`src/rtl/apb_slave_pkg.sv`:
```
// Shared types and default parameters for the APB slave memory.
// Latency: n/a (types only). Backpressure: n/a.
// Holds the FSM state encoding and wait-counter width.
package apb_slave_pkg;

    typedef enum logic {
        IDLE   = 1'b0,
        ACCESS = 1'b1
    } state_t;

    localparam int ADDR_W_DEF      = 8;
    localparam int DATA_W_DEF      = 8;
    localparam int DEPTH_DEF       = 64;
    localparam int WAIT_CYCLES_DEF = 2;
    localparam int CTR_W           = 4;

endpackage

```
`src/rtl/apb_slave_mem_if.sv`:
```
// APB completer-side bus bundle with requester and completer views.
// Latency: n/a (wires only). Backpressure: pready driven by the completer.
// Clock and reset stay outside the bundle.
interface apb_slave_mem_if #(
    parameter int ADDR_W = 8,
    parameter int DATA_W = 8
);
    logic              psel;
    logic              penable;
    logic              pwrite;
    logic [ADDR_W-1:0] paddr;
    logic [DATA_W-1:0] pwdata;
    logic              pready;
    logic [DATA_W-1:0] prdata;
    logic              pslverr;

    modport master (
        output psel, penable, pwrite, paddr, pwdata,
        input  pready, prdata, pslverr
    );

    modport slave (
        input  psel, penable, pwrite, paddr, pwdata,
        output pready, prdata, pslverr
    );
endinterface

```
`src/rtl/apb_wait_ctr.sv`:
```
// 4-bit wait-state counter: load, clear, decrement-to-zero, zero flag.
// Latency: count updates one pclk edge after a control pulse.
// Backpressure: none; decrement saturates at zero.
module apb_wait_ctr
    import apb_slave_pkg::*;
(
    input  logic             pclk,
    input  logic             presetn,
    input  logic             load_i,
    input  logic [CTR_W-1:0] load_val_i,
    input  logic             dec_i,
    input  logic             clr_i,
    output logic             zero_o
);

    logic [CTR_W-1:0] cnt_q;
    logic [CTR_W-1:0] cnt_d;

    always_comb begin
        cnt_d = cnt_q;
        if (clr_i) begin
            cnt_d = '0;
        end else if (load_i) begin
            cnt_d = load_val_i;
        end else if (dec_i && (cnt_q != '0)) begin
            cnt_d = cnt_q - 1'b1;
        end
    end

    always_ff @(posedge pclk or negedge presetn) begin
        if (!presetn) begin
            cnt_q <= '0;
        end else begin
            cnt_q <= cnt_d;
        end
    end

    assign zero_o = (cnt_q == '0);

endmodule

```
`src/rtl/apb_slave_mem.sv`:
```
// APB completer backed by a DEPTH-word register memory with error on out-of-range address.
// Latency: pready rises in access cycle WAIT_CYCLES+1; writes land on the completion edge.
// Backpressure: holds pready low for WAIT_CYCLES access cycles; psel drop aborts.
module apb_slave_mem
    import apb_slave_pkg::*;
#(
    parameter int ADDR_W      = ADDR_W_DEF,
    parameter int DATA_W      = DATA_W_DEF,
    parameter int DEPTH       = DEPTH_DEF,
    parameter int WAIT_CYCLES = WAIT_CYCLES_DEF
) (
    input  logic          pclk,
    input  logic          presetn,
    apb_slave_mem_if.slave apb
);

    localparam int                IDX_W   = (DEPTH > 1) ? $clog2(DEPTH) : 1;
    localparam logic [ADDR_W:0]   DEPTH_L = (ADDR_W+1)'(DEPTH);
    localparam logic [CTR_W-1:0]  WAIT_L  = CTR_W'(WAIT_CYCLES);

    state_t            state_q, state_d;
    logic [ADDR_W-1:0] addr_q, addr_d;
    logic              pwrite_q, pwrite_d;
    logic [DATA_W-1:0] pwdata_q, pwdata_d;
    logic [DATA_W-1:0] mem_q [DEPTH];

    logic              ctr_load, ctr_dec, ctr_clr, ctr_zero;
    logic              mem_we;
    logic              addr_ok;
    logic [IDX_W-1:0]  idx;
    logic              pready_w;

    // Full-width unsigned compare so out-of-range addresses never alias into memory.
    assign addr_ok = ({1'b0, addr_q} < DEPTH_L);
    assign idx     = addr_q[IDX_W-1:0];

    apb_wait_ctr u_wait_ctr (
        .pclk       (pclk),
        .presetn    (presetn),
        .load_i     (ctr_load),
        .load_val_i (WAIT_L),
        .dec_i      (ctr_dec),
        .clr_i      (ctr_clr),
        .zero_o     (ctr_zero)
    );

    always_comb begin
        state_d  = state_q;
        addr_d   = addr_q;
        pwrite_d = pwrite_q;
        pwdata_d = pwdata_q;
        ctr_load = 1'b0;
        ctr_dec  = 1'b0;
        ctr_clr  = 1'b0;
        mem_we   = 1'b0;
        unique case (state_q)
            IDLE: begin
                if (apb.psel && !apb.penable) begin
                    state_d  = ACCESS;
                    addr_d   = apb.paddr;
                    pwrite_d = apb.pwrite;
                    pwdata_d = apb.pwdata;
                    ctr_load = 1'b1;
                end
            end
            ACCESS: begin
                if (!apb.psel) begin
                    state_d = IDLE;
                    ctr_clr = 1'b1;
                end else if (!ctr_zero) begin
                    ctr_dec = apb.penable;
                end else begin
                    state_d = IDLE;
                    mem_we  = pwrite_q && addr_ok;
                end
            end
            default: state_d = IDLE;
        endcase
    end

    always_ff @(posedge pclk or negedge presetn) begin
        if (!presetn) begin
            state_q  <= IDLE;
            addr_q   <= '0;
            pwrite_q <= 1'b0;
            pwdata_q <= '0;
        end else begin
            state_q  <= state_d;
            addr_q   <= addr_d;
            pwrite_q <= pwrite_d;
            pwdata_q <= pwdata_d;
        end
    end

    always_ff @(posedge pclk or negedge presetn) begin
        if (!presetn) begin
            for (int i = 0; i < DEPTH; i++) begin
                mem_q[i] <= '0;
            end
        end else if (mem_we) begin
            mem_q[idx] <= pwdata_q;
        end
    end

    // Outputs depend only on registered state, so no input reaches them combinationally.
    assign pready_w    = (state_q == ACCESS) && ctr_zero;
    assign apb.pready  = pready_w;
    assign apb.pslverr = pready_w && !addr_ok;
    assign apb.prdata  = (pready_w && !pwrite_q && addr_ok) ? mem_q[idx] : '0;

endmodule
```
`src/flat_wrapper.sv`:
```
// flat-port wrapper written by rule: the top's interface ports become plain ports
module apb_slave_mem_flat import apb_slave_pkg::*;
#(
    parameter int ADDR_W      = ADDR_W_DEF,
    parameter int DATA_W      = DATA_W_DEF,
    parameter int DEPTH       = DEPTH_DEF,
    parameter int WAIT_CYCLES = WAIT_CYCLES_DEF
)
  (pclk, presetn, apb_psel, apb_penable, apb_pwrite, apb_paddr, apb_pwdata, apb_pready, apb_prdata, apb_pslverr);
  apb_slave_mem_if #(.ADDR_W(ADDR_W), .DATA_W(DATA_W)) apb_i ();
  input  logic pclk;
  input  logic presetn;
  input wire logic [$bits(apb_i.psel)-1:0] apb_psel;
  input wire logic [$bits(apb_i.penable)-1:0] apb_penable;
  input wire logic [$bits(apb_i.pwrite)-1:0] apb_pwrite;
  input wire logic [$bits(apb_i.paddr)-1:0] apb_paddr;
  input wire logic [$bits(apb_i.pwdata)-1:0] apb_pwdata;
  output wire logic [$bits(apb_i.pready)-1:0] apb_pready;
  output wire logic [$bits(apb_i.prdata)-1:0] apb_prdata;
  output wire logic [$bits(apb_i.pslverr)-1:0] apb_pslverr;
  assign apb_i.psel = apb_psel;
  assign apb_i.penable = apb_penable;
  assign apb_i.pwrite = apb_pwrite;
  assign apb_i.paddr = apb_paddr;
  assign apb_i.pwdata = apb_pwdata;
  assign apb_pready = apb_i.pready;
  assign apb_prdata = apb_i.prdata;
  assign apb_pslverr = apb_i.pslverr;
  apb_slave_mem #(.ADDR_W(ADDR_W), .DATA_W(DATA_W), .DEPTH(DEPTH), .WAIT_CYCLES(WAIT_CYCLES)) u_core (.pclk(pclk), .presetn(presetn), .apb(apb_i));
endmodule
```
`config.mk`:
```
export PLATFORM = asap7
export DESIGN_NAME = apb_slave_mem_flat
export DESIGN_NICKNAME = d
export VERILOG_FILES = /design/src/rtl/apb_slave_pkg.sv /design/src/rtl/apb_slave_mem_if.sv /design/src/rtl/apb_wait_ctr.sv /design/src/rtl/apb_slave_mem.sv /design/src/flat_wrapper.sv
export SDC_FILE = /design/constraint.sdc
export NUM_CORES = 1
export LEC_CHECK = 0
export ABC_AREA = 1
export BUFFER_PORTS_ARGS = -buffer_cell BUFx4_ASAP7_75t_R
export CORE_MARGIN = 1.2
export CORE_UTILIZATION = 35
export CORNER = BC
export DETAILED_ROUTE_END_ITERATION = 12
export PLACE_DENSITY = 0.64
export SETUP_SLACK_MARGIN = 30.0
export SLEW_MARGIN = 15
export SYNTH_ARGS = -nofsm -noshare
export SYNTH_HDL_FRONTEND = slang
export SYNTH_SLANG_ARGS = --single-unit
```
`constraint.sdc`:
```
# times in ps, capacitances in fF
create_clock -name pclk -period 192 [get_ports pclk]
set_input_delay 28.8 -clock pclk [delete_from_list [all_inputs] [get_ports pclk]]
set_output_delay 28.8 -clock pclk [all_outputs]
set_load 2 [all_outputs]
```
`asap7_excerpts/config.mk`:
```
# From asap7/config.mk (excerpt)
# A value set with ?= is a default, which the design's own settings replace.
export DONT_USE_CELLS          = *x1p*_ASAP7* *xp*_ASAP7*
export DONT_USE_CELLS          += SDF* ICG*
export IO_PLACER_H             ?= M4
export IO_PLACER_V             ?= M5
export PLACE_DENSITY ?= 0.60
export MIN_ROUTING_LAYER       ?= M2
export MIN_CLK_ROUTING_LAYER   ?= M4
export MAX_ROUTING_LAYER       ?= M7
```
`asap7_excerpts/tech.lef`:
```
# From asap7/lef/asap7_tech_1x_201209.lef (excerpt)
LAYER M2
  TYPE ROUTING ;
  DIRECTION HORIZONTAL ;
  WIDTH 0.018 ;
  PITCH 0.045 0.036 ;
END M2
LAYER M3
  TYPE ROUTING ;
  DIRECTION VERTICAL ;
  PITCH 0.036 ;
  WIDTH 0.018 ;
END M3
LAYER M4
  TYPE ROUTING ;
  DIRECTION HORIZONTAL ;
  PITCH 0.048 ;
  WIDTH 0.024 ;
END M4
LAYER M5
  TYPE ROUTING ;
  DIRECTION VERTICAL ;
  PITCH 0.048 ;
  WIDTH 0.024 ;
END M5
LAYER M6
  TYPE ROUTING ;
  DIRECTION HORIZONTAL ;
  PITCH 0.064 ;
  WIDTH 0.032 ;
END M6
LAYER M7
  TYPE ROUTING ;
  DIRECTION VERTICAL ;
  PITCH 0.064 ;
  WIDTH 0.032 ;
  TYPE ROUTING ;
  DIRECTION VERTICAL ;
END M7
# From asap7/lef/asap7sc7p5t_28_R_1x_220121a.lef (excerpt)
SITE asap7sc7p5t
  CLASS CORE ;
  SIZE 0.054 BY 0.270 ;
END asap7sc7p5t
```
`asap7_excerpts/setRC.tcl`:
```
# From asap7/setRC.tcl (excerpt)
# kohm/um and fF/um, for estimates until the routed wires are extracted.
set_layer_rc -layer M2 -resistance 4.62311E-02 -capacitance 1.84542E-01
set_layer_rc -layer M3 -resistance 3.63251E-02 -capacitance 1.53955E-01
set_layer_rc -layer M4 -resistance 2.03083E-02 -capacitance 1.89434E-01
set_layer_rc -layer M5 -resistance 1.93005E-02 -capacitance 1.71593E-01
set_layer_rc -layer M6 -resistance 1.18619E-02 -capacitance 1.76146E-01
set_layer_rc -layer M7 -resistance 1.25311E-02 -capacitance 1.47030E-01
set_wire_rc -signal -resistance 3.23151E-02 -capacitance 1.73323E-01
set_wire_rc -clock -resistance 5.13971E-02 -capacitance 1.44549E-01
```
`asap7_excerpts/cells.lib`:
```
/* Parts of the Liberty data used for synthesis and timing (excerpt, values as in the source).
   Cells: for some kinds of gate, the type with the most instances after synthesis. It also covers
   part of the worst setup path after layout. Some of that path's arcs have their delay table, with
   only the index points near the path's slews and loads. The other tables are samples, cut to their
   first index points. Units and nominal conditions, the same in each file, are given once.
   Everything else is left out. */
/* asap7/lib/NLDM/asap7sc7p5t_AO_RVT_FF_nldm_211120.lib.gz */
library (asap7sc7p5t_AO_RVT_FF_nldm_211120) {
  delay_model : table_lookup;
  capacitive_load_unit (1,ff);
  leakage_power_unit : "1pW";
  time_unit : "1ps";
  voltage_unit : "1V";
  nom_temperature : 0;
  nom_voltage : 0.77;
  operating_conditions (PVT_0P77V_0C) {
    process : 1;
    temperature : 0;
    voltage : 0.77;
  }
  lu_table_template (delay_template_7x7_x1) {
    variable_1 : input_net_transition;
    variable_2 : total_output_net_capacitance;
  }
  cell (AO21x1_ASAP7_75t_R) {
    area : 0.08748;
    leakage_power () {
      value : 82.0151;
    }
    pin (Y) {
      direction : output;
      function : "(A1 * A2) + (B)";
    }
    pin (A1) {
      direction : input;
      capacitance : 0.620008;
    }
    pin (A2) {
      direction : input;
      capacitance : 0.634173;
    }
    pin (B) {
      direction : input;
      capacitance : 0.634463;
    }
  }
  cell (AOI21x1_ASAP7_75t_R) {
    area : 0.11664;
    pin (Y) {
      direction : output;
      function : "(!A1 * !B) + (!A2 * !B)";
      timing () {
        related_pin : "A1";
        timing_sense : negative_unate;
        timing_type : combinational;
        cell_fall (delay_template_7x7_x1) {
          index_1 ("5, 10, 20");
          index_2 ("0.72, 1.44, 2.88, 5.76");
          values ( \
            "6.27538, 7.81533, 10.717, 16.4825", \
            "7.69023, 9.24866, 12.1756, 17.986", \
            "9.59539, 11.6772, 15.1407, 21.0177" \
          );
        }
      }
    }
    pin (A1) {
      direction : input;
      capacitance : 1.23979;
    }
    pin (A2) {
      direction : input;
      capacitance : 1.08977;
    }
    pin (B) {
      direction : input;
      capacitance : 1.24162;
    }
  }
}
/* asap7/lib/NLDM/asap7sc7p5t_INVBUF_RVT_FF_nldm_220122.lib.gz */
library (asap7sc7p5t_INVBUF_RVT_FF_nldm_211120) {
  lu_table_template (delay_template_7x7_x1) {
    variable_1 : input_net_transition;
    variable_2 : total_output_net_capacitance;
  }
  cell (BUFx3_ASAP7_75t_R) {
    area : 0.08748;
    pin (Y) {
      direction : output;
      function : "A";
      timing () {
        related_pin : "A";
        timing_sense : positive_unate;
        timing_type : combinational;
        cell_rise (delay_template_7x7_x1) {
          index_1 ("20, 40");
          index_2 ("5.76, 11.52, 23.04");
          values ( \
            "20.3944, 25.6585, 35.9459", \
            "24.0605, 29.4169, 39.6587" \
          );
        }
      }
    }
    pin (A) {
      direction : input;
      capacitance : 0.693513;
    }
  }
  cell (BUFx4f_ASAP7_75t_R) {
    area : 0.11664;
    pin (Y) {
      direction : output;
      function : "A";
      timing () {
        related_pin : "A";
        timing_sense : positive_unate;
        timing_type : combinational;
        cell_fall (delay_template_7x7_x1) {
          index_1 ("20, 40");
          index_2 ("2.88, 5.76");
          values ( \
            "17.5658, 19.7144", \
            "22.1217, 24.4244" \
          );
        }
      }
    }
    pin (A) {
      direction : input;
      capacitance : 1.08995;
    }
  }
}
/* asap7/lib/NLDM/asap7sc7p5t_OA_RVT_FF_nldm_211120.lib.gz */
library (asap7sc7p5t_OA_RVT_FF_nldm_211120) {
  lu_table_template (delay_template_7x7_x1) {
    variable_1 : input_net_transition;
    variable_2 : total_output_net_capacitance;
  }
  cell (OAI21x1_ASAP7_75t_R) {
    area : 0.11664;
    pin (Y) {
      direction : output;
      function : "(!A1 * !A2) + (!B)";
      timing () {
        related_pin : "A1";
        timing_sense : negative_unate;
        timing_type : combinational;
        cell_rise (delay_template_7x7_x1) {
          index_1 ("10, 20, 40");
          index_2 ("0.72, 1.44, 2.88, 5.76");
          values ( \
            "9.12952, 11.0154, 14.7337, 22.0504", \
            "11.6419, 13.9745, 17.9575, 25.3339", \
            "15.0582, 18.0923, 23.2044, 31.831" \
          );
        }
      }
    }
    pin (A1) {
      direction : input;
      capacitance : 1.23921;
    }
    pin (A2) {
      direction : input;
      capacitance : 1.07892;
    }
    pin (B) {
      direction : input;
      capacitance : 1.37889;
    }
  }
}
/* asap7/lib/NLDM/asap7sc7p5t_SIMPLE_RVT_FF_nldm_211120.lib.gz */
library (asap7sc7p5t_SIMPLE_RVT_FF_nldm_250407) {
  lu_table_template (delay_template_7x7) {
    variable_1 : input_net_transition;
    variable_2 : total_output_net_capacitance;
  }
  power_lut_template (power_template_7x7) {
    variable_1 : input_transition_time;
    variable_2 : total_output_net_capacitance;
  }
  cell (NAND2x1_ASAP7_75t_R) {
    area : 0.08748;
    cell_leakage_power : 73.0228;
    leakage_power () {
      value : 73.0228;
    }
    pin (Y) {
      direction : output;
      function : "(!A) + (!B)";
      timing () {
        related_pin : "B";
        timing_sense : negative_unate;
        timing_type : combinational;
        cell_fall (delay_template_7x7) {
          index_1 ("5, 10, 20");
          index_2 ("2.88, 5.76");
          values ( \
            "9.56679, 15.401", \
            "11.0664, 16.9149", \
            "13.8238, 19.9753" \
          );
        }
      }
    }
    pin (A) {
      direction : input;
      capacitance : 1.07898;
    }
    pin (B) {
      direction : input;
      capacitance : 1.08055;
    }
  }
  cell (NOR2x1_ASAP7_75t_R) {
    area : 0.08748;
    cell_leakage_power : 45.8729;
    leakage_power () {
      value : 45.8729;
    }
    pin (Y) {
      direction : output;
      function : "(!A * !B)";
      timing () {
        related_pin : "A";
        timing_sense : negative_unate;
        timing_type : combinational;
        cell_fall (delay_template_7x7) {
          index_1 ("80, 160");
          index_2 ("0.72, 1.44, 2.88");
          values ( \
            "18.0619, 21.9238, 28.4973", \
            "23.8376, 28.8276, 37.3514" \
          );
        }
      }
    }
    pin (A) {
      direction : input;
      capacitance : 1.08944;
    }
    pin (B) {
      direction : input;
      capacitance : 1.10419;
    }
  }
  cell (OR5x1_ASAP7_75t_R) {
    area : 0.11664;
    cell_leakage_power : 60.5018;
    leakage_power () {
      value : 60.5018;
    }
    pin (Y) {
      direction : output;
      function : "(A) + (B) + (C) + (D) + (E)";
      internal_power () {
        related_pin : "E";
        rise_power (power_template_7x7) {
          index_1 ("5, 10");
          index_2 ("0.72, 1.44");
          values ( \
            "0.310028, 0.318714", \
            "0.310969, 0.319145" \
          );
        }
      }
    }
    pin (A) {
      direction : input;
      capacitance : 0.56734;
    }
    pin (B) {
      direction : input;
      capacitance : 0.522478;
    }
    pin (C) {
      direction : input;
      capacitance : 0.520474;
    }
    pin (D) {
      direction : input;
      capacitance : 0.52088;
    }
    pin (E) {
      direction : input;
      capacitance : 0.561649;
    }
  }
}
/* asap7/lib/NLDM/asap7sc7p5t_SEQ_RVT_FF_nldm_220123.lib */
library (asap7sc7p5t_SEQ_RVT_FF_nldm_220123) {
  lu_table_template (delay_template_7x7) {
    variable_1 : input_net_transition;
    variable_2 : total_output_net_capacitance;
  }
  power_lut_template (passive_power_template_7x1) {
    variable_1 : input_transition_time;
  }
  cell (DFFASRHQNx1_ASAP7_75t_R) {
    area : 0.37908;
    leakage_power () {
      value : 190.671;
    }
    pin (QN) {
      direction : output;
      function : "IQN";
      timing () {
        related_pin : "CLK";
        timing_sense : non_unate;
        timing_type : rising_edge;
        cell_rise (delay_template_7x7) {
          index_1 ("10, 20");
          index_2 ("1.44, 2.88");
          values ( \
            "42.001, 47.8334", \
            "44.7092, 50.5411" \
          );
        }
      }
    }
    pin (CLK) {
      direction : input;
      capacitance : 0.503152;
      internal_power () {
        when : "(!D * !RESETN * !SETN * !QN)";
        rise_power (passive_power_template_7x1) {
          index_1 ("5, 10, 20");
          values ( \
            "0.3345, 0.32966, 0.324972" \
          );
        }
      }
    }
    pin (D) {
      direction : input;
      capacitance : 0.623429;
    }
    pin (RESETN) {
      direction : input;
      capacitance : 0.802909;
    }
    pin (SETN) {
      direction : input;
      capacitance : 1.16446;
    }
    ff (IQN,IQNN) {
      clear : "!SETN";
      clocked_on : "CLK";
      next_state : "!D";
      preset : "!RESETN";
    }
  }
}
```
The excerpt's cells in the synthesized netlist --
Cells by type:
- NAND2x1 | number 567, area 49.601 um^2
- AO21x1 | number 535, area 46.802 um^2
- DFFASRHQNx1 | number 534, area 202.429 um^2
- NOR2x1 | number 516, area 45.140 um^2
- OR5x1 | number 512, area 59.720 um^2
- OAI21x1 | number 314, area 36.625 um^2
- AOI21x1 | number 129, area 15.047 um^2
- BUFx3 | number 69, area 6.036 um^2
- BUFx4f | number 4, area 0.467 um^2
- other types (19) | number 512, area 43.142 um^2
- total | number 3692, area 505.007 um^2

Worst setup path after layout, arc by arc --
With extracted wires. A load is pins plus wire; the timer also models wire resistance, so a delay can differ from the table's value at that load.
Launch: kind register to output, launch clock arrival 81.2 ps
Arcs:
- DFFASRHQNx1 | arc CLK->QN, edges rise->rise, input wire delay 0.0 ps, slew at the input 12.8 ps, output load 2.21 fF, cell delay 45.8 ps
- BUFx3 | arc A->Y, edges rise->rise, input wire delay 0.1 ps, slew at the input 23.5 ps, output load 8.87 fF, cell delay 23.3 ps
- BUFx24 | arc A->Y, edges rise->rise, input wire delay 1.0 ps, slew at the input 22.4 ps, output load 43.10 fF, cell delay 22.6 ps
- NOR2x1 | arc A->Y, edges rise->fall, input wire delay 26.9 ps, slew at the input 86.7 ps, output load 1.31 fF, cell delay 21.8 ps
- OAI21x1 | arc A1->Y, edges fall->rise, input wire delay 0.1 ps, slew at the input 24.6 ps, output load 1.35 fF, cell delay 14.6 ps
- AOI21x1 | arc A1->Y, edges rise->fall, input wire delay 0.1 ps, slew at the input 17.4 ps, output load 1.33 fF, cell delay 10.7 ps
- OAI21x1 | arc A1->Y, edges fall->rise, input wire delay 0.1 ps, slew at the input 12.9 ps, output load 1.97 fF, cell delay 13.2 ps
- NAND2x1 | arc B->Y, edges rise->fall, input wire delay 0.4 ps, slew at the input 18.1 ps, output load 3.33 fF, cell delay 14.0 ps
- NOR2x1 | arc A->Y, edges fall->rise, input wire delay 0.8 ps, slew at the input 20.4 ps, output load 2.38 fF, cell delay 14.7 ps
- AOI21x1 | arc A1->Y, edges rise->fall, input wire delay 0.4 ps, slew at the input 19.0 ps, output load 3.81 fF, cell delay 16.3 ps
- BUFx4f | arc A->Y, edges fall->fall, input wire delay 1.5 ps, slew at the input 25.5 ps, output load 2.29 fF, cell delay 18.3 ps
End of the path: arrival time 328.1 ps, data required time 163.2 ps, slack -164.9 ps

==> results.toml <==
[synth]
ys_seq_area_frac = 0.4008
avgSynthCellArea_um2 = 0.1368
synth.area.top_cells = "DFFASRHQNx1 40%, OR5x1 12%, NAND2x1 9.8%"
synth_ff_type = "DFFASRHQNx1"
yosysTopAreaCell = "DFFASRHQNx1"
postSynthCellCount = 3692
ys_ff_latch = 534
synth.most_common_cell = "NAND2x1"
synthTopCellsByCount = "567 x NAND2x1, 535 x AO21x1, 534 x DFFASRHQNx1, 516 x NOR2x1, 512 x OR5x1"
yosys_warnings = 1
yosysTopAreaCellShare = 0.4008
synth-async-reset-ratio = 1.000
synth_cell_types = 28
synth_area_um2 = 505.0

[clock_network]
numCtsBuffers = 31
h-tree-depth = 1
clock_path_buffers = 3
clk_pin_slew_ps = 13
cts_tree = "done"
cts.sinks = 534
cts_root_buf = "BUFx8"
clkLatencyLatePin_ps = 84

[floorplan]
fp.dieH_um = 40.39
die_w_um = 40.39
initial_core_util = 0.3524
core_mm2 = 0.001433
dieArea_mm2 = 0.001631
rows = 140
ios = 31

[timing]
skew_ps = 9.170
timing.slew.headroom = 0.5440
finalCritPeriodShare = 1.859
slew_violations = 0
finalSetupViolCount = 525
fin_crit_ps = 356.9
tns_ps = -32258
grt_setup_unrepaired = "true"
whs_ps = 8.553
max_freq_mhz = 2802
fin_ws_ps = -164.9
worst_pin_slew_ps = 145.9
hold_violations = 0

[critical_path]
reg2reg_depth = 11
arrival_ps = 328
critPathCaptureType = "primary output"
critPathKind = "flip-flop to primary output"
critPathMaxFanout = 34
worstPathRequired_ps = 163
cp-start-kind = "flip-flop"

[route]
vias_per_cell = 8.777
m3_length_um = 8026
post_drt_wl_per_cell_um = 3.384
wl_um = 16270
antenna_left = 0
drtIter0Drc = 1107
dr_total_vias = 42201
wl_m4_um = 2618
wirelength_m2_um = 5372
drc = 0
dr.pass1.iters = 5

[global_routing]
grt_first_pass_wirelength_um = 22550
grt_pass1_vias = 34951
overflow = 0
grt_max_degree = 52
track_usage = 0.1112

[place]
dp_slack_ps = -75.90
dp_hpwl_um = 9375
port_buffers = 30
gp_congestion = 0.5841

[finish]
fillerInstances = 6604
final_nets = 4455
antenna_cells = 0
drive_gt1_frac = 0.1786
area_growth_pct = 19.46

[pwr]
comb_power_share = 0.530
swShare = 0.4379
ir_drop_mv = 12.36
powerDensity_mw_per_mm2 = 26580
internal-power_mw = 9.012
seqPwrFrac = 0.255
switchingPower_mw = 7.022
power_frac_clock = 0.215
p_leak_nw = 387.6

[status]
outcome = "finished, violations left"
violations = "negative setup slack"

[hold_path]
holdPathStages = 5
hp-class = "input pin to flip-flop"

[job]
max_cap_viol_count = 0
per-layer routing:
metal / up-vias / GRT usage / part of all wire
M7: - / 0.0003402 / 0.00055
M6: 3 / 0 / 0.00031
M5: 11 / 0.01066 / 0.015
M4: 256 / 0.02901 / 0.16
M3: 3954 / 0.2298 / 0.49
M2: 23907 / 0.2713 / 0.33
M1: 14070 / - / -
power by group through the flow:
stage / combinational (mW) / clock, mW / sequential [mW]
floorplan: 5.42 / 0 / 4.16
global placement: 6.98 / 0 / 4.19
detailed placement: 7.00 / 0 / 4.19
CTS: 7.67 / 3.42 / 4.10
global route: 8.68 / 3.54 / 4.10
finish: 8.49 / 3.44 / 4.10
critical path, stage by stage (launching register included):
cell and delay, ps:
DFFASRHQNx1 46, BUFx3 23, BUFx24 23, NOR2x1 22, OAI21x1 15, AOI21x1 11
OAI21x1 13, NAND2x1 14, NOR2x1 15, AOI21x1 16, BUFx4f 18
flip-flops by register name, indices dropped and copies added, names as in the netlist:
name                     count
u_core.addr_q                8
u_core.mem_q               512
u_core.pwdata_q              8
u_core.pwrite_q              1
u_core.state_q               1
u_core.u_wait_ctr.cnt_q      4
cell type report:
class                   count  area [um2]  area share
inverters                  33       2.464    0.004084
tie cells                 534       23.36     0.03872
flip-flops and latches    534       202.4      0.3355
well taps                 351       10.24     0.01697
clock buffers              49       12.50     0.02071
clock inverters             7      0.5540   0.0009184
repair buffers            658       89.91      0.1490
multi-input cells        2635       260.9      0.4325
repair inverters            7      0.9040    0.001498
stage by stage:
stage	area [um2]	power [mW]	instances	util
after detailed placement	551.0	11.19	4530	0.3845
after global placement	551.0	11.17	4530	0.3845
after floorplan	531.8	9.576	4225	-
after global routing	603.3	16.32	4808	0.4210
final	603.3	16.03	4808	0.4210
after CTS	586.8	15.18	4727	0.4095
worst paths after layout:
kind                                   startpoint           endpoint  slack, ps
max in group asynchronous                 presetn  u_core.mem_q[230]         51
worst max-delay path             u_core.addr_q[0]      apb_prdata[1]       -165
worst max register to register   u_core.addr_q[0]  u_core.mem_q[244]        -87
min in group asynchronous                 presetn   u_core.mem_q[59]         11
worst min-delay path                 apb_paddr[0]   u_core.addr_q[0]          9
worst min register to register  u_core.mem_q[382]  u_core.mem_q[382]         45
cell usage in the layout (no fill, tap or decap), drive strengths merged:
master / count
BUF: 707
NAND2: 567
AO21: 535
DFFASRHQN: 534
TIEHI: 534
NOR2: 526
OR5: 512
OAI21: 314
AOI21: 129
INV: 47
AND2: 23
AND3: 13
NAND3: 6
OAI22: 3
XOR2: 2
OR4: 2
OR3: 1
OR2: 1
OA211: 1
timing repair:
| action | CTS | global route |
|---|---|---|
| gates resized for setup | 204 | 177 |
| setup buffers | 27 | 37 |
| hold buffers | 76 | 0 |
| hold endpoints to repair | 273 | 0 |
| pin swaps | 195 | 196 |
| endpoints found under the setup margin | 537 | 544 |
| cloned | 38 | 44 |
kinds of logic after synthesis:
logic type             count (synthesis)  share of synthesized area
flip-flops                           534                     0.4008
XOR/XNOR                               2                  0.0006352
AO/OA/AOI/OAI                        982                     0.1961
AND/OR/NAND/NOR                     1650                     0.3175
other                                  1                 0.00008661
buffers and inverters                523                    0.08482
Note: power is estimated with default switching activity, not from simulation.
